===== src/rtl/bus_arbiter4_if.sv =====
// Request/grant/data bundle between four producers and the shared-bus arbiter.
// master: the producer side; slave: the arbiter.
interface bus_arbiter4_if #(
    parameter int size = 8
);
    logic [3:0]        req;
    logic [size*4-1:0] inputVal;
    logic [3:0]        grant;
    logic [1:0]        sel;
    logic [size-1:0]   y;
    logic              valid;

    modport master (
        output req, inputVal,
        input  grant, sel, y, valid
    );

    modport slave (
        input  req, inputVal,
        output grant, sel, y, valid
    );
endinterface


===== src/rtl/bus_arbiter4.sv =====
// Four-source round-robin arbiter with bounded tenure that drives the select of
// a registered 4:1 word mux feeding one shared destination.
//
// state | meaning
// IDLE  | no owner, grant = 0, waiting for any request
// BUSY  | sel owns the bus; hold counts cycles of the current tenure
module bus_arbiter4 #(
    parameter int size    = 8,
    parameter int MAXHOLD = 16
) (
    input  logic           clk,
    input  logic           rst,
    bus_arbiter4_if.slave  bus
);

    typedef enum logic {IDLE, BUSY} state_t;

    localparam logic [7:0] MAX_HOLD_C = 8'(MAXHOLD);

    state_t            state_q, state_d;
    logic [3:0]        grant_q, grant_d;
    logic [1:0]        sel_q, sel_d;
    logic [1:0]        last_q, last_d;
    logic [7:0]        hold_q, hold_d;
    logic [size-1:0]   y_q, y_d;
    logic              valid_q, valid_d;

    logic              win_found;
    logic [1:0]        win_idx;

    // Scan base+1, base+2, base+3, base; the nearest asserted request wins.
    function automatic logic [2:0] rr_pick(input logic [3:0] r, input logic [1:0] base);
        logic [2:0] res;
        logic [1:0] idx;
        res = 3'b000;
        for (int k = 4; k >= 1; k--) begin
            idx = base + 2'(k);
            if (r[idx]) res = {1'b1, idx};
        end
        return res;
    endfunction

    always_comb begin
        {win_found, win_idx} = rr_pick(bus.req, last_q);

        state_d = state_q;
        grant_d = grant_q;
        sel_d   = sel_q;
        last_d  = last_q;
        hold_d  = hold_q;

        case (state_q)
            IDLE: begin
                if (win_found) begin
                    grant_d = 4'b0001 << win_idx;
                    sel_d   = win_idx;
                    last_d  = win_idx;
                    hold_d  = 8'd1;
                    state_d = BUSY;
                end else begin
                    grant_d = 4'b0000;
                end
            end
            BUSY: begin
                if (bus.req[sel_q] && (hold_q < MAX_HOLD_C)) begin
                    hold_d = hold_q + 8'd1;
                end else if (win_found) begin
                    // Direct hand-over; a timed-out sole requester gets a fresh tenure.
                    grant_d = 4'b0001 << win_idx;
                    sel_d   = win_idx;
                    last_d  = win_idx;
                    hold_d  = 8'd1;
                end else begin
                    grant_d = 4'b0000;
                    hold_d  = 8'd0;
                    state_d = IDLE;
                end
            end
            default: begin
                grant_d = 4'b0000;
                hold_d  = 8'd0;
                state_d = IDLE;
            end
        endcase

        y_d     = bus.inputVal[int'(sel_q)*size +: size];
        valid_d = (grant_q != 4'b0000);
    end

    always_ff @(posedge clk or posedge rst) begin
        if (rst) begin
            state_q <= IDLE;
            grant_q <= 4'b0000;
            sel_q   <= 2'd0;
            last_q  <= 2'd3;
            hold_q  <= 8'd0;
            y_q     <= '0;
            valid_q <= 1'b0;
        end else begin
            state_q <= state_d;
            grant_q <= grant_d;
            sel_q   <= sel_d;
            last_q  <= last_d;
            hold_q  <= hold_d;
            y_q     <= y_d;
            valid_q <= valid_d;
        end
    end

    assign bus.grant = grant_q;
    assign bus.sel   = sel_q;
    assign bus.y     = y_q;
    assign bus.valid = valid_q;

endmodule


===== src/flat_wrapper.sv =====
// flat-port wrapper written by rule: the top's interface ports become plain ports
module bus_arbiter4_flat 
#(
    parameter int size    = 8,
    parameter int MAXHOLD = 16
)
  (clk, rst, bus_req, bus_inputVal, bus_grant, bus_sel, bus_y, bus_valid);
  bus_arbiter4_if #(.size(size)) bus_i ();
  input  logic clk;
  input  logic rst;
  input wire logic [$bits(bus_i.req)-1:0] bus_req;
  input wire logic [$bits(bus_i.inputVal)-1:0] bus_inputVal;
  output wire logic [$bits(bus_i.grant)-1:0] bus_grant;
  output wire logic [$bits(bus_i.sel)-1:0] bus_sel;
  output wire logic [$bits(bus_i.y)-1:0] bus_y;
  output wire logic [$bits(bus_i.valid)-1:0] bus_valid;
  assign bus_i.req = bus_req;
  assign bus_i.inputVal = bus_inputVal;
  assign bus_grant = bus_i.grant;
  assign bus_sel = bus_i.sel;
  assign bus_y = bus_i.y;
  assign bus_valid = bus_i.valid;
  bus_arbiter4 #(.size(size), .MAXHOLD(MAXHOLD)) u_core (.clk(clk), .rst(rst), .bus(bus_i));
endmodule

===== config.mk =====
export PLATFORM = asap7
export DESIGN_NAME = bus_arbiter4_flat
export DESIGN_NICKNAME = d
export VERILOG_FILES = /design/src/rtl/bus_arbiter4_if.sv /design/src/rtl/bus_arbiter4.sv /design/src/flat_wrapper.sv
export SDC_FILE = /design/constraint.sdc
export NUM_CORES = 1
export LEC_CHECK = 0
export BUFFER_PORTS_ARGS = -buffer_cell BUFx2_ASAP7_75t_R
export CAP_MARGIN = 20
export CORE_UTILIZATION = 40
export CORNER = WC
export DETAILED_ROUTE_END_ITERATION = 8
export PLACE_DENSITY = 0.66
export SLEW_MARGIN = 0
export SYNTH_ARGS = -nofsm -noshare
export SYNTH_HDL_FRONTEND = slang
export SYNTH_SLANG_ARGS = --single-unit
export TNS_END_PERCENT = 30

===== constraint.sdc =====
# times in ps, capacitances in fF
create_clock -name clk -period 520 [get_ports clk]
set_input_delay 104 -clock clk [delete_from_list [all_inputs] [get_ports clk]]
set_output_delay 104 -clock clk [all_outputs]
set_load 10 [all_outputs]

===== asap7_excerpts/config.mk =====
# Some lines of asap7/config.mk
# A value set with ?= is a default, which the design's own settings replace.
export DONT_USE_CELLS          = *x1p*_ASAP7* *xp*_ASAP7*
export DONT_USE_CELLS          += SDF* ICG*
export IO_PLACER_H             ?= M4
export IO_PLACER_V             ?= M5
export PLACE_DENSITY ?= 0.60
export MIN_ROUTING_LAYER       ?= M2
export MIN_CLK_ROUTING_LAYER   ?= M4
export MAX_ROUTING_LAYER       ?= M7

===== asap7_excerpts/tech.lef =====
# Some lines of asap7/lef/asap7_tech_1x_201209.lef
LAYER M2
  TYPE ROUTING ;
  DIRECTION HORIZONTAL ;
  WIDTH 0.018 ;
  PITCH 0.045 0.036 ;
END M2
LAYER M3
  TYPE ROUTING ;
  DIRECTION VERTICAL ;
  PITCH 0.036 ;
  WIDTH 0.018 ;
END M3
LAYER M4
  TYPE ROUTING ;
  DIRECTION HORIZONTAL ;
  PITCH 0.048 ;
  WIDTH 0.024 ;
END M4
LAYER M5
  TYPE ROUTING ;
  DIRECTION VERTICAL ;
  PITCH 0.048 ;
  WIDTH 0.024 ;
END M5
LAYER M6
  TYPE ROUTING ;
  DIRECTION HORIZONTAL ;
  PITCH 0.064 ;
  WIDTH 0.032 ;
END M6
LAYER M7
  TYPE ROUTING ;
  DIRECTION VERTICAL ;
  PITCH 0.064 ;
  WIDTH 0.032 ;
  TYPE ROUTING ;
  DIRECTION VERTICAL ;
END M7
# Some lines of asap7/lef/asap7sc7p5t_28_R_1x_220121a.lef
SITE asap7sc7p5t
  CLASS CORE ;
  SIZE 0.054 BY 0.270 ;
END asap7sc7p5t

===== asap7_excerpts/setRC.tcl =====
# Some lines of asap7/setRC.tcl
# kohm/um and fF/um, for estimates until the routed wires are extracted.
set_layer_rc -layer M2 -resistance 4.62311E-02 -capacitance 1.84542E-01
set_layer_rc -layer M3 -resistance 3.63251E-02 -capacitance 1.53955E-01
set_layer_rc -layer M4 -resistance 2.03083E-02 -capacitance 1.89434E-01
set_layer_rc -layer M5 -resistance 1.93005E-02 -capacitance 1.71593E-01
set_layer_rc -layer M6 -resistance 1.18619E-02 -capacitance 1.76146E-01
set_layer_rc -layer M7 -resistance 1.25311E-02 -capacitance 1.47030E-01
set_wire_rc -signal -resistance 3.23151E-02 -capacitance 1.73323E-01
set_wire_rc -clock -resistance 5.13971E-02 -capacitance 1.44549E-01

===== asap7_excerpts/cells.lib =====
/* Parts of the Liberty data used for synthesis and timing (excerpt, values as in the source). It
   holds, for a selection of cell families, the type with the most total area after synthesis of the
   first run. Some cells of the worst setup path after layout of the first run are included. Delay
   tables are given for some arcs of that path. The other tables are samples, cut to their first
   index points. Units and nominal conditions, the same in each file, are given once. Everything
   else is left out. */
/* asap7/lib/NLDM/asap7sc7p5t_AO_RVT_SS_nldm_211120.lib.gz */
library (asap7sc7p5t_AO_RVT_SS_nldm_211120) {
  delay_model : table_lookup;
  capacitive_load_unit (1,ff);
  leakage_power_unit : "1pW";
  time_unit : "1ps";
  voltage_unit : "1V";
  nom_temperature : 100;
  nom_voltage : 0.63;
  operating_conditions (PVT_0P63V_100C) {
    process : 1;
    temperature : 100;
    voltage : 0.63;
  }
  power_lut_template (power_template_7x7_x1) {
    variable_1 : input_transition_time;
    variable_2 : total_output_net_capacitance;
  }
  cell (AO21x1_ASAP7_75t_R) {
    area : 0.08748;
    leakage_power () {
      value : 1595.57;
    }
    pin (Y) {
      direction : output;
      function : "(A1 * A2) + (B)";
      internal_power () {
        related_pin : "B";
        when : "(!A1 * !A2)";
        rise_power (power_template_7x7_x1) {
          index_1 ("5, 10, 20");
          index_2 ("0.72, 1.44");
          values ( \
            "0.0825674, 0.085276", \
            "0.0801757, 0.0829891", \
            "0.0757783, 0.0782676" \
          );
        }
      }
    }
    pin (A1) {
      direction : input;
      capacitance : 0.514506;
    }
    pin (A2) {
      direction : input;
      capacitance : 0.528252;
    }
    pin (B) {
      direction : input;
      capacitance : 0.529141;
    }
  }
}
/* asap7/lib/NLDM/asap7sc7p5t_INVBUF_RVT_SS_nldm_220122.lib.gz */
library (asap7sc7p5t_INVBUF_RVT_SS_nldm_211120) {
  lu_table_template (delay_template_7x7_x1) {
    variable_1 : input_net_transition;
    variable_2 : total_output_net_capacitance;
  }
  cell (BUFx2_ASAP7_75t_R) {
    area : 0.0729;
    pin (Y) {
      direction : output;
      function : "A";
      timing () {
        related_pin : "A";
        timing_sense : positive_unate;
        timing_type : combinational;
        cell_rise (delay_template_7x7_x1) {
          index_1 ("5, 10, 20, 40, 80, 160, 320");
          index_2 ("1.44, 2.88, 5.76, 11.52, 23.04, 46.08, 92.16");
          values ( \
            "24.4071, 29.7048, 39.3654, 58.0474, 95.0163, 168.819, 316.285", \
            "26.3042, 31.6256, 41.1868, 59.9505, 96.839, 170.67, 318.201", \
            "29.897, 35.1704, 44.8399, 63.53, 100.531, 174.337, 321.807", \
            "36.702, 41.9959, 51.6744, 70.2806, 107.291, 181.112, 328.579", \
            "46.8935, 52.3365, 62.1418, 80.8792, 117.768, 191.583, 339.081", \
            "60.9308, 66.7068, 76.5867, 95.437, 132.318, 205.994, 353.48", \
            "79.8397, 86.3696, 96.8407, 115.442, 152.355, 226.391, 373.977" \
          );
        }
      }
    }
    pin (A) {
      direction : input;
      capacitance : 0.5065;
    }
  }
  cell (INVx1_ASAP7_75t_R) {
    area : 0.04374;
    leakage_power () {
      value : 707.158;
    }
    pin (Y) {
      direction : output;
      function : "!A";
    }
    pin (A) {
      direction : input;
      capacitance : 0.578766;
    }
  }
}
/* asap7/lib/NLDM/asap7sc7p5t_SEQ_RVT_SS_nldm_220123.lib */
library (asap7sc7p5t_SEQ_RVT_SS_nldm_220123) {
  lu_table_template (delay_template_7x7) {
    variable_1 : input_net_transition;
    variable_2 : total_output_net_capacitance;
  }
  power_lut_template (passive_power_template_7x1) {
    variable_1 : input_transition_time;
  }
  cell (DFFASRHQNx1_ASAP7_75t_R) {
    area : 0.37908;
    leakage_power () {
      value : 4004.39;
    }
    pin (QN) {
      direction : output;
      function : "IQN";
      timing () {
        related_pin : "CLK";
        timing_sense : non_unate;
        timing_type : rising_edge;
        cell_fall (delay_template_7x7) {
          index_1 ("5, 10, 20, 40, 80, 160, 320");
          index_2 ("0.72, 1.44, 2.88, 5.76, 11.52, 23.04, 46.08");
          values ( \
            "80.3453, 89.6984, 103.894, 124.444, 157.11, 215.258, 327.35", \
            "82.1774, 91.5516, 105.75, 126.286, 158.988, 217.08, 329.112", \
            "85.879, 95.2297, 109.433, 129.978, 162.66, 220.817, 332.963", \
            "92.7843, 102.134, 116.347, 136.878, 169.595, 227.733, 339.94", \
            "103.8, 113.186, 127.4, 147.952, 180.674, 238.76, 350.848", \
            "119.48, 128.851, 143.06, 163.615, 196.357, 254.443, 366.515", \
            "141.763, 151.05, 165.217, 185.76, 218.484, 276.574, 388.898" \
          );
        }
      }
    }
    pin (CLK) {
      direction : input;
      capacitance : 0.433982;
      internal_power () {
        when : "(!D * !RESETN * !SETN * !QN)";
        rise_power (passive_power_template_7x1) {
          index_1 ("5, 10");
          values ( \
            "0.212268, 0.210696" \
          );
        }
      }
    }
    pin (D) {
      direction : input;
      capacitance : 0.527811;
    }
    pin (RESETN) {
      direction : input;
      capacitance : 0.704025;
    }
    pin (SETN) {
      direction : input;
      capacitance : 1.02641;
    }
    ff (IQN,IQNN) {
      clear : "!SETN";
      clocked_on : "CLK";
      next_state : "!D";
      preset : "!RESETN";
    }
  }
}
/* asap7/lib/NLDM/asap7sc7p5t_SIMPLE_RVT_SS_nldm_211120.lib.gz */
library (asap7sc7p5t_SIMPLE_RVT_SS_nldm_211120) {
  cell (AND2x2_ASAP7_75t_R) {
    area : 0.08748;
    leakage_power () {
      value : 2258.46;
    }
    pin (Y) {
      direction : output;
      function : "(A * B)";
    }
    pin (A) {
      direction : input;
      capacitance : 0.447496;
    }
    pin (B) {
      direction : input;
      capacitance : 0.490388;
    }
  }
}

Yosys cells after proc, flatten, opt, wreduce, memory -nomap -nowiden
Index checks and enable logic that the tools add are counted.
- flip-flop bits (word level): 26
- latch bits: 0
- RAM bits: 0
- memory bits (read-only): 0
- input bits: 38
- output and inout port bits: 15
- word-level logic and storage cells: 54
- memories: 0
- add/sub/neg operators: 4
- $mul: 0
- div/mod/pow operators: 0
- $lt $le $gt $ge: 6
- equality and inequality tests: 2
- shifts and indexed selects: 2
- multiplexer cells: 30
- bitwise logic cells: 1
- reductions and logical operators: 2
- operators by type and width (cell ; count):
    $shiftx 32x6->8 ; 1
    $mux 8 ; 2
    $pmux 8 s2 ; 1
    $lt 2x3->1 const B ; 5
    $mux 3 ; 4
    $bmux 1 s2 ; 5
    $add 8x1->8 const B ; 1
    $lt 8x5->1 const B ; 1
    $mux 1 ; 8
    $mux 2 ; 4
    $mux 4 ; 2
    $pmux 2 s2 ; 2
    $pmux 4 s2 ; 1
    $add 2x2->2 const B ; 2
    $reduce_bool 4->1 ; 1
    $shl 1x2->4 const A ; 1
    $add 2x1->2 const B ; 1
    $ne 2x1->1 const B ; 1
    $ne 2x2->1 const B ; 1
    $pmux 1 s2 ; 1
    $logic_and 1x1->1 ; 1
    $not 1->1 ; 1

Depth between registers and ports, before layout
Gate-level depths: netlist of the first run.
- depth after elaboration: 10
- mapped depth: 7

Worst setup path before layout of the first run
Ideal clock, no wire load.
- path kind: flip-flop to flip-flop
- start point: reg u_core.sel_q[0], in the netlist u_core.bus.sel[0]
- end point: reg u_core.grant_q[0], in the netlist u_core.bus.grant[0]
- setup time: 35.0 ps
- arrival: 358.0 ps
- data required time: 485.0 ps
- path slack: 127.0 ps
- cell stages (with the launch flop): 7
- buffers on the path: 1
- cells stage by stage: DFFASRHQNx1 -> INVx1 -> BUFx4f -> AO21x1 -> AOI22x1 -> AND4x1 -> AO21x2
- cells in the longest elaborated chain, start to end: 4
- RTL lines (item ; RTL line ; source):
    start: declaration ; bus_arbiter4.sv:22 ; logic [1:0] sel_q, sel_d;
    start signal: assignment ; bus_arbiter4.sv:102 ; sel_q <= sel_d;
    $bmux 1 s2 ; bus_arbiter4.sv:65 ; if (bus.req[sel_q] && (hold_q < MAX_HOLD_C)) begin
    $mux 1 (implied by the code) ; bus_arbiter4.sv:65 ;
    $logic_and 1x1->1 ; bus_arbiter4.sv:65 ;
    $ne 2x2->1 (no line) ; -- ;
    end signal: assignment ; bus_arbiter4.sv:101 ; grant_q <= grant_d;
    end: declaration ; bus_arbiter4.sv:21 ; logic [3:0] grant_q, grant_d;
Every way passes these cells. The select of a mux whose other input is x is not followed.
A chain may end at the register's enable or synchronous reset.

Final worst setup path of the first run
- start point: reg u_core.sel_q[1], in the netlist u_core.bus.sel[1]
- end point: out bus_sel[1]
- RTL lines (item ; RTL line ; source):
    end: declaration ; flat_wrapper.sv:14 ; output wire logic [$bits(bus_i.sel)-1:0] bus_sel;
No word-level cell between the ends.

The excerpt's cells in the synthesized netlist of the first run
- cells by type (cell type ; count ; area (sq um)):
    DFFASRHQNx1 ; 23 ; 8.719
    AO21x1 ; 23 ; 2.012
    AND2x2 ; 19 ; 1.662
    INVx1 ; 25 ; 1.094
    BUFx2 ; 2 ; 0.146
    types not in the excerpt (25) ; 63 ; 6.576
    total ; 155 ; 20.208

Worst setup path after layout of the first run, arc by arc
With extracted wires. A load is pins plus wire; the timer also models wire resistance, so a delay can differ from the table's value at that load.
- path kind: flip-flop to output port
- clock arrival at the launching flip-flop: 69.9 ps
- arc by arc (cell type ; pins ; transitions ; wire delay to the input (ps) ; slew at the input (ps) ; load (fF) ; arc delay (ps) ; output arrival (ps)):
    DFFASRHQNx1 ; CLK to QN ; rise to fall ; 0.0 ; 56.1 ; 7.25 ; 149.3 ; 219.2
    INVx3 ; A to Y ; fall to rise ; 0.9 ; 104.7 ; 11.08 ; 61.1 ; 281.2
    BUFx2 ; A to Y ; rise to rise ; 0.8 ; 80.0 ; 10.21 ; 75.9 ; 357.9
- arrival: 359.2 ps
- data required time: 416.0 ps
- path slack: 56.8 ps

==> flow_summary.toml, run 1 <==
[clock_tree]
cts_buffer_depth = 2
cts-resized-gates = 0
ctsHoldBuffers = 0
cts_setup_buffers = 0
path_clk_slew_ps = 56
cts.sinks = 23
cts_tree = "done"
numCtsBuffers = 3
insertion_delay_ps = 70
cts_root_buf = "BUFx2"
h-tree-depth = 1

[synthesis]
avgSynthCellArea_sq_um = 0.130
synth_flop_cell = "DFFASRHQNx1"
synthTopCellsByCount = "INVx1 (25), AO21x1 (23), DFFASRHQNx1 (23)"
netlist.area_leader.share_pct = 43.1
synth_most_common_cell = "INVx1"
synthArstFlopShare_pct = 100
netlist_area_sq_um = 20.2
ys_ff_latch = 23
syn_inst = 155
synth-compound-area-share_pct = 25.8
ys_types = 30
synth_xor_xnor_area_share_pct = 0
synth.largest_area_cell = "DFFASRHQNx1"
synth-simple-area-share_pct = 21.7
ys_seq_area_share_pct = 43.1
synth_comb_area_leader = "compound AO/OA/AOI/OAI gates"
synth_fa_ha_area_share_pct = 0
netlist_top_cells_area = "DFFASRHQNx1 (43%), AO21x1 (10%), AND2x2 (8.2%)"
ys.warnings.count = 1

[routing]
route.m4.wl_microns = 37
wl_m2_microns = 148
first_pass_iters = 2
routed_via_density = 5.59
wirelength_microns = 398
drc = 0
postRouteAntennaNets = 0
vias = 1577
dr.first_iter.drc_count = 33
wl_per_cell_microns = 1.41
wl_m3_microns = 185

[layout]
syn_to_final_growth_pct = 30.6
nFillCells = 306
antennaDiodeCount = 0
layout.nets = 269
multi_input_area_sq_um = 9.61
fin_util_pct = 53.1
final_area_sq_um = 26.4
drive_gt1_share_pct = 45.7
final-seq-area_sq_um = 8.72

[critical_path]
slowest_stage = "DFFASRHQNx1"
slowest_delay_ps = 149
rr_worst_depth = 5
cp_top_family = "flip-flops"
path_class = "reg -> out"
cp.required_ps = 416
cp.arrival_ps = 359
path_cells = "INVx3 > BUFx2"
r2r_end = "u_core.bus.grant[0]$_DFFE_PP0P_"
ff2ff_setup_slack_ps = 79
regToRegStartpoint = "u_core.bus.sel[1]$_DFFE_PP0P_"
cp_max_fo = 18
crit_buf_inv = 2
startpoint_type = "flip-flop"
critical_path.endpoint_type = "output pin"

[timing]
fin_crit_sh_pct = 89.1
finalCriticalPeriod_ps = 463
finalWorstSetupSlack_ps = 56.8
rsz0062_at_grt = "false"
slew_violations = 0
finalHoldViolations = 0
setup_violations = 0
relSlewSlack_pct = 48.5
worstMarginPinSlew_ps = 165
fin_skew_ps = 6.89
fmax_ghz = 2.16
setup_tns_ps = 0

[floorplan]
io_pins = 53
die_y_microns = 9.11
dieArea_sq_um = 82.9
initial_core_util_pct = 40.7
core_sq_um = 49.7
rows = 26
die_w_microns = 9.11

[worst_hold_path]
hp-class = "in -> async"

[grt]
grt_overflow = 0
grt_pass1_vias = 1541
grt_usage_pct = 6.50
grt_pass1_wl_microns = 672
grt_max_degree = 19

[power]
peakVddDrop_uv = 1890
power.density_mw_per_mm2 = 10500
p_leak_uw = 0.238
total_power_uw = 278

[place]
io_buffers = 52
hpwlAfterDp_microns = 328
gp_congestion = 0.518
post-place-ws_ps = 86.7
placed_area_sq_um = 26.1

[job]
cap_violations = 0

[status]
status = "completed"
## power breakdown
group / internal, uW / leakage (uW) / switching, uW
registers: 65.3 / 0.0550 / 13.9
logic: 74.3 / 0.180 / 107
clock network: 6.11 / 0.00377 / 11.4
total: 146 / 0.238 / 132
## worst reg2reg max path: cells and delay by family, from the launching register on
family / cells / stage delay, ps
AOI/OAI and AO/OA: 2 / 98
buffers and inverters: 1 / 59
DFF: 1 / 146
and+or+nand+nor: 2 / 112
## layer usage
metal	global-route usage, %	vias to the layer above	share of wire (%)
M2	13.8	815	37
M1	-	632	-
M6	0	0	0
M7	0	-	0
M5	3.38	0	6.5
M4	2.42	37	9.3
M3	12.3	93	46
## registers in the layout, indices dropped and copies added, names as in the netlist
| signal | flops |
|---|---|
| u_core.bus.grant | 4 |
| u_core.bus.sel | 2 |
| u_core.bus.valid | 1 |
| u_core.bus.y | 8 |
| u_core.hold_q | 5 |
| u_core.last_q | 2 |
| u_core.state_q | 1 |
## through the flow
stage | instances | hold WS [ps]
after detailed placement | 278 | 88.9
final | 282 | 60.9
after global placement | 278 | 90.1
after floorplan | 177 | 83.0
after global routing | 282 | 62.1
after CTS | 282 | 60.9
## layout by cell type, fill, tap and decap left out, types with 2 or more instances in the layout
cell	synthesis	routed
AO21x2	2	2
NAND2x1	4	4
DFFASRHQNx1	23	23
AND3x1	5	5
AND2x2	19	19
OR2x2	10	10
NOR2x1	4	4
OAI22x1	2	2
AND4x1	2	2
OAI21x1	3	3
OA21x2	9	9
BUFx2	2	60
INVx1	25	25
AO21x1	23	23
AOI21x1	3	3
TIEHIx1	1	23
OR3x1	3	3
## cell type report
type | count | share of cell area [%]
clock buffer | 4 | 1.10
multi-input combinational | 98 | 36.4
sequential | 23 | 33.0
tap | 52 | 5.75
tie | 23 | 3.81
timing repair buffer | 56 | 15.5
inverter | 26 | 4.42
## kinds of logic after synthesis
| logic type | after synthesis |
|---|---|
| AOI/OAI and AO/OA | 49 |
| and+or+nand+nor | 49 |
| buffers and inverters | 33 |
| DFF | 23 |
| other | 1 |
## how the worst max path moves through the flow
stage                                           end  depth (start not counted)                           from  slack, ps
floorplan           u_core.bus.grant[0]$_DFFE_PP0P_                          6  u_core.bus.sel[0]$_DFFE_PP0P_        127
global placement    u_core.bus.grant[0]$_DFFE_PP0P_                          5  u_core.bus.sel[1]$_DFFE_PP0P_         94
detailed placement  u_core.bus.grant[0]$_DFFE_PP0P_                          5  u_core.bus.sel[1]$_DFFE_PP0P_         87
CTS                                      bus_sel[1]                          2  u_core.bus.sel[1]$_DFFE_PP0P_         53
global route                             bus_sel[1]                          2  u_core.bus.sel[1]$_DFFE_PP0P_         36
finish                                   bus_sel[1]                          2  u_core.bus.sel[1]$_DFFE_PP0P_         57
(Power assumes the default switching activity.)
==> run 2, diff against run 1 <==
--- a/config.mk
+++ b/config.mk
@@ -11,7 +11,8 @@
 export CORNER = WC
 export DETAILED_ROUTE_END_ITERATION = 8
 export PLACE_DENSITY = 0.66
-export SLEW_MARGIN = 0
+export RECOVER_POWER = 100
+export SLEW_MARGIN = 20
 export SYNTH_ARGS = -nofsm -noshare
 export SYNTH_HDL_FRONTEND = slang
 export SYNTH_SLANG_ARGS = --single-unit
==> flow_summary.toml, run 2 (same netlist as run 1, synthesis figures left out) <==
[floorplan]
core_sq_um = 49.7
rows = 26
die_y_microns = 9.11
die_w_microns = 9.11
dieArea_sq_um = 82.9
io_pins = 53
initial_core_util_pct = 40.7

[critical_path]
cp.required_ps = 416
path_cells = "INVx3 > BUFx2"
ff2ff_setup_slack_ps = 80
r2r_end = "u_core.bus.grant[0]$_DFFE_PP0P_"
cp.arrival_ps = 359
crit_start = "u_core.bus.sel[1]$_DFFE_PP0P_"
critical_path.endpoint_type = "output pin"
slowest_stage = "DFFASRHQNx1"
cp_max_fo = 18
rr_worst_depth = 5
slowest_delay_ps = 149
path_class = "reg -> out"
startpoint_type = "flip-flop"
endpoint = "bus_sel[1]"
regToRegStartpoint = "u_core.bus.sel[1]$_DFFE_PP0P_"

[layout]
layout_common_cells = "BUFx2 (60), INVx1 (25), AO21x1 (23), DFFASRHQNx1 (23), TIEHIx1 (23)"
antennaDiodeCount = 0
syn_to_final_growth_pct = 30.5
final_common_cell = "BUFx2"
layout.nets = 269
nFillCells = 307
largest_reg_flops = 8
drive_gt1_share_pct = 45.2

[clock_tree]
cts_setup_buffers = 0
h-tree-depth = 1
cts_tree = "done"
insertion_delay_ps = 70
numCtsBuffers = 3
cts.sinks = 23
cts_root_buf = "BUFx2"
path_clk_slew_ps = 56
cts-resized-gates = 0
ctsHoldBuffers = 0
cts_buffer_depth = 2

[timing]
hold_slack_ps = 60.9
rsz0062_at_grt = "false"
worstMarginPinSlew_ps = 165
finalHoldViolations = 0
relSlewSlack_pct = 48.5
setup_violations = 0
fin_crit_sh_pct = 89.1
fin_skew_ps = 6.89
finalCriticalPeriod_ps = 463
slew_violations = 0
setup_tns_ps = 0
fmax_ghz = 2.16

[routing]
first_pass_iters = 2
drc = 0
postRouteAntennaNets = 0
routed_via_density = 5.59
wl_m3_microns = 185
route.m4.wl_microns = 37
wirelength_microns = 398
vias = 1577
wl_m2_microns = 148
dr.first_iter.drc_count = 33
wl_per_cell_microns = 1.41

[worst_hold_path]
hp-class = "in -> async"

[job]
cap_violations = 0

[grt]
grt_usage_pct = 6.50
grt_max_degree = 19
grt_overflow = 0
grt_pass1_vias = 1541
grt_pass1_wl_microns = 672

[power]
seq_power_share_pct = 28.6
power.density_mw_per_mm2 = 10500
total_power_uw = 277
p_leak_uw = 0.238
peakVddDrop_uv = 1890
power.clock.fraction_pct = 6.3
swShare_pct = 47.5
p_switching_uw = 132
p_int_uw = 145
pwr-share-comb_pct = 65.1

[status]
status = "completed"

[place]
gp_congestion = 0.518
hpwlAfterDp_microns = 328
io_buffers = 52
run 2: cell types whose count changed in the layout (fill, tap and decap cells not counted):
cell,change
AO22x2,-1
AO22x1,+1
run 2: worst min-delay path by stage:
| stage | end | slack (ps) | depth (start not counted) |
|---|---|---|---|
| after detailed placement | u_core.hold_q[4]$_DFFE_PP0P_ | 89 | 1 |
| after global placement | u_core.hold_q[4]$_DFFE_PP0P_ | 90 | 1 |
| after CTS | u_core.hold_q[0]$_DFFE_PP0P_ | 61 | 2 |
| after floorplan | u_core.hold_q[4]$_DFFE_PP0P_ | 83 | 1 |
| final | u_core.bus.y[6]$_DFF_PP0_ | 61 | 2 |
| after global routing | u_core.bus.y[2]$_DFF_PP0_ | 62 | 2 |
run 2: cell type report:
cell class	instances	area (sq um)	share of cell area, %
flip-flops and latches	23	8.72	33.1
well taps	52	1.52	5.75
tie cells	23	1.01	3.81
inverters	26	1.17	4.42
repair buffers	56	4.08	15.5
multi-input cells	98	9.59	36.4
clock buffers	4	0.292	1.11
run 2: routing by layer:
layer  global-route usage (%)  vias up  part of all wire, %
M3                       12.3       93                   46
M1                          -      632                    -
M6                          0        0                    0
M2                       13.8      815                   37
M4                       2.42       37                  9.3
M7                          0        -                    0
M5                       3.38        0                  6.5
run 2: power by group through the flow:
| stage | combinational, uW | clock [uW] | sequential [uW] |
|---|---|---|---|
| after floorplan | 160 | 0 | 76.4 |
| after global placement | 181 | 0 | 80.7 |
| after detailed placement | 182 | 0 | 81.0 |
| after CTS | 182 | 18.2 | 79.7 |
| after global routing | 188 | 19.4 | 81.0 |
| final | 180 | 17.5 | 79.3 |
run 2: metrics by stage:
step	setup WS, ps	cells	area (sq um)	util, %
6_report	56.8	282	26.4	53.1
5_1_grt	36.3	282	26.4	53.1
4_1_cts	52.5	282	26.4	53.1
3_5_place_dp	86.7	278	26.1	52.6
3_3_place_gp	94.2	278	26.1	52.6
2_1_floorplan	127	177	21.2	-
run 2: worst max-delay path, delay by kind of cell (launching register included):
| family | cells | cell delay, ps |
|---|---|---|
| flip-flops | 1 | 149 |
| buffers and inverters | 2 | 137 |
==> run 3, diff against run 2 <==
--- a/config.mk
+++ b/config.mk
@@ -7,10 +7,12 @@
 export LEC_CHECK = 0
 export BUFFER_PORTS_ARGS = -buffer_cell BUFx2_ASAP7_75t_R
 export CAP_MARGIN = 20
-export CORE_UTILIZATION = 40
+export CELL_PAD_IN_SITES_DETAIL_PLACEMENT = 0
+export CELL_PAD_IN_SITES_GLOBAL_PLACEMENT = 2
+export CORE_UTILIZATION = 31
 export CORNER = WC
 export DETAILED_ROUTE_END_ITERATION = 8
-export PLACE_DENSITY = 0.66
+export PLACE_DENSITY_LB_ADDON = 0.1
 export RECOVER_POWER = 100
 export SLEW_MARGIN = 20
 export SYNTH_ARGS = -nofsm -noshare
==> flow_summary.toml, run 3 (same netlist as run 1, synthesis figures left out) <==
[timing]
finalCriticalPeriod_ps = 468
fmax_ghz = 2.14
setup_violations = 0
slew_violations = 0
rsz0062_at_grt = "false"
finalHoldViolations = 0
worstMarginPinSlew_ps = 217
fin_skew_ps = 6.47
fin_crit_sh_pct = 89.9
relSlewSlack_pct = 32.2
setup_tns_ps = 0

[floorplan]
die_w_microns = 10.1
die_y_microns = 10.1
dieArea_sq_um = 101
core_sq_um = 63.0
io_pins = 53
rows = 29
initial_core_util_pct = 32.1

[power]
p_leak_uw = 0.238
peakVddDrop_uv = 1570
power.clock.fraction_pct = 6.4
power.density_mw_per_mm2 = 10400
p_int_uw = 145
pwr-share-comb_pct = 64.9
swShare_pct = 47.5
seq_power_share_pct = 28.7
p_switching_uw = 132

[place]
hpwlAfterDp_microns = 354
gp_congestion = 0.522
io_buffers = 52
placed_area_sq_um = 26.3

[clock_tree]
cts_root_buf = "BUFx2"
path_clk_slew_ps = 57
h-tree-depth = 1
cts_buffer_depth = 2
cts-resized-gates = 0
cts.sinks = 23
insertion_delay_ps = 70
cts_setup_buffers = 0
ctsHoldBuffers = 0
numCtsBuffers = 3
cts_tree = "done"

[layout]
syn_to_final_growth_pct = 31.4
layout.nets = 269
final_common_cell = "BUFx2"
antennaDiodeCount = 0
drive_gt1_share_pct = 45.2
largest_reg_flops = 8
final_area_sq_um = 26.6
fin_util_pct = 42.1
layout_common_cells = "BUFx2 (60), INVx1 (25), AO21x1 (23), DFFASRHQNx1 (23), TIEHIx1 (23)"

[critical_path]
ff2ff_setup_slack_ps = 90
critical_path.endpoint_type = "output pin"
startpoint_type = "flip-flop"
cp.arrival_ps = 364
r2r_end = "u_core.hold_q[1]$_DFFE_PP0P_"
cp_max_fo = 9
rr_worst_depth = 5
crit_start = "u_core.bus.sel[0]$_DFFE_PP0P_"
path_class = "reg -> out"
regToRegStartpoint = "u_core.bus.sel[1]$_DFFE_PP0P_"
cp.required_ps = 416

[routing]
dr.first_iter.drc_count = 72
routed_via_density = 5.39
vias = 1551
drc = 0
wl_per_cell_microns = 1.45
postRouteAntennaNets = 0
first_pass_iters = 3
wirelength_microns = 418

[status]
status = "completed"

[grt]
grt_max_degree = 19
grt_usage_pct = 5.40
grt_overflow = 0
grt_pass1_wl_microns = 700
grt_pass1_vias = 1662

[job]
cap_violations = 0

[worst_hold_path]
hp-class = "in -> async"
run 3: cell counts in the layout (fill, tap and decap cells not counted):
Identical to the previous run, type by type.
run 3: worst max-delay path by stage:
stage | endpoint | slack [ps] | cells past startpoint
floorplan | u_core.bus.grant[0]$_DFFE_PP0P_ | 127 | 6
global placement | u_core.bus.grant[0]$_DFFE_PP0P_ | 104 | 5
detailed placement | u_core.bus.grant[0]$_DFFE_PP0P_ | 99 | 5
CTS | bus_sel[0] | 47 | 3
global route | bus_sel[0] | 32 | 3
finish | bus_sel[0] | 52 | 3
run 3: through the flow:
step	power (uW)	hold WS, ps	worst slack [ps]	cells
after floorplan	237	83.0	127	177
after global placement	262	90.2	104	284
after detailed placement	263	90.1	98.8	284
after CTS	281	78.6	46.7	288
after global routing	290	79.6	31.5	288
final	277	77.3	52.4	288
run 3: power groups by stage:
stage | Clock [uW] | Sequential, uW | Combinational [uW]
final | 17.8 | 79.5 | 180
after global routing | 19.8 | 81.5 | 188
after CTS | 18.6 | 80.1 | 182
after detailed placement | 0 | 81.3 | 182
after global placement | 0 | 80.8 | 181
after floorplan | 0 | 76.4 | 160
run 3: final cells by class:
cell class / instances / area [sq um]
Clock buffer: 4 / 0.292
Fill cell: 351 / 36.5
Inverter: 26 / 1.17
Multi-Input combinational cell: 98 / 9.59
Sequential cell: 23 / 8.72
Tap cell: 58 / 1.69
Tie cell: 23 / 1.01
Timing Repair Buffer: 56 / 4.08
run 3: critical path, cell delays in order (launching register included):
cell	delay, ps
DFFASRHQNx1	128
INVx1	38
BUFx2	55
BUFx2	69
run 3: routing by layer:
| metal | track usage [%] | wire length, microns | vias to the layer above |
|---|---|---|---|
| M1 | - | - | 632 |
| M2 | 11.1 | 159 | 810 |
| M3 | 10.3 | 190 | 74 |
| M4 | 1.82 | 31 | 35 |
| M5 | 3.38 | 37 | 0 |
| M6 | 0 | 0 | 0 |
| M7 | 0 | 0 | - |
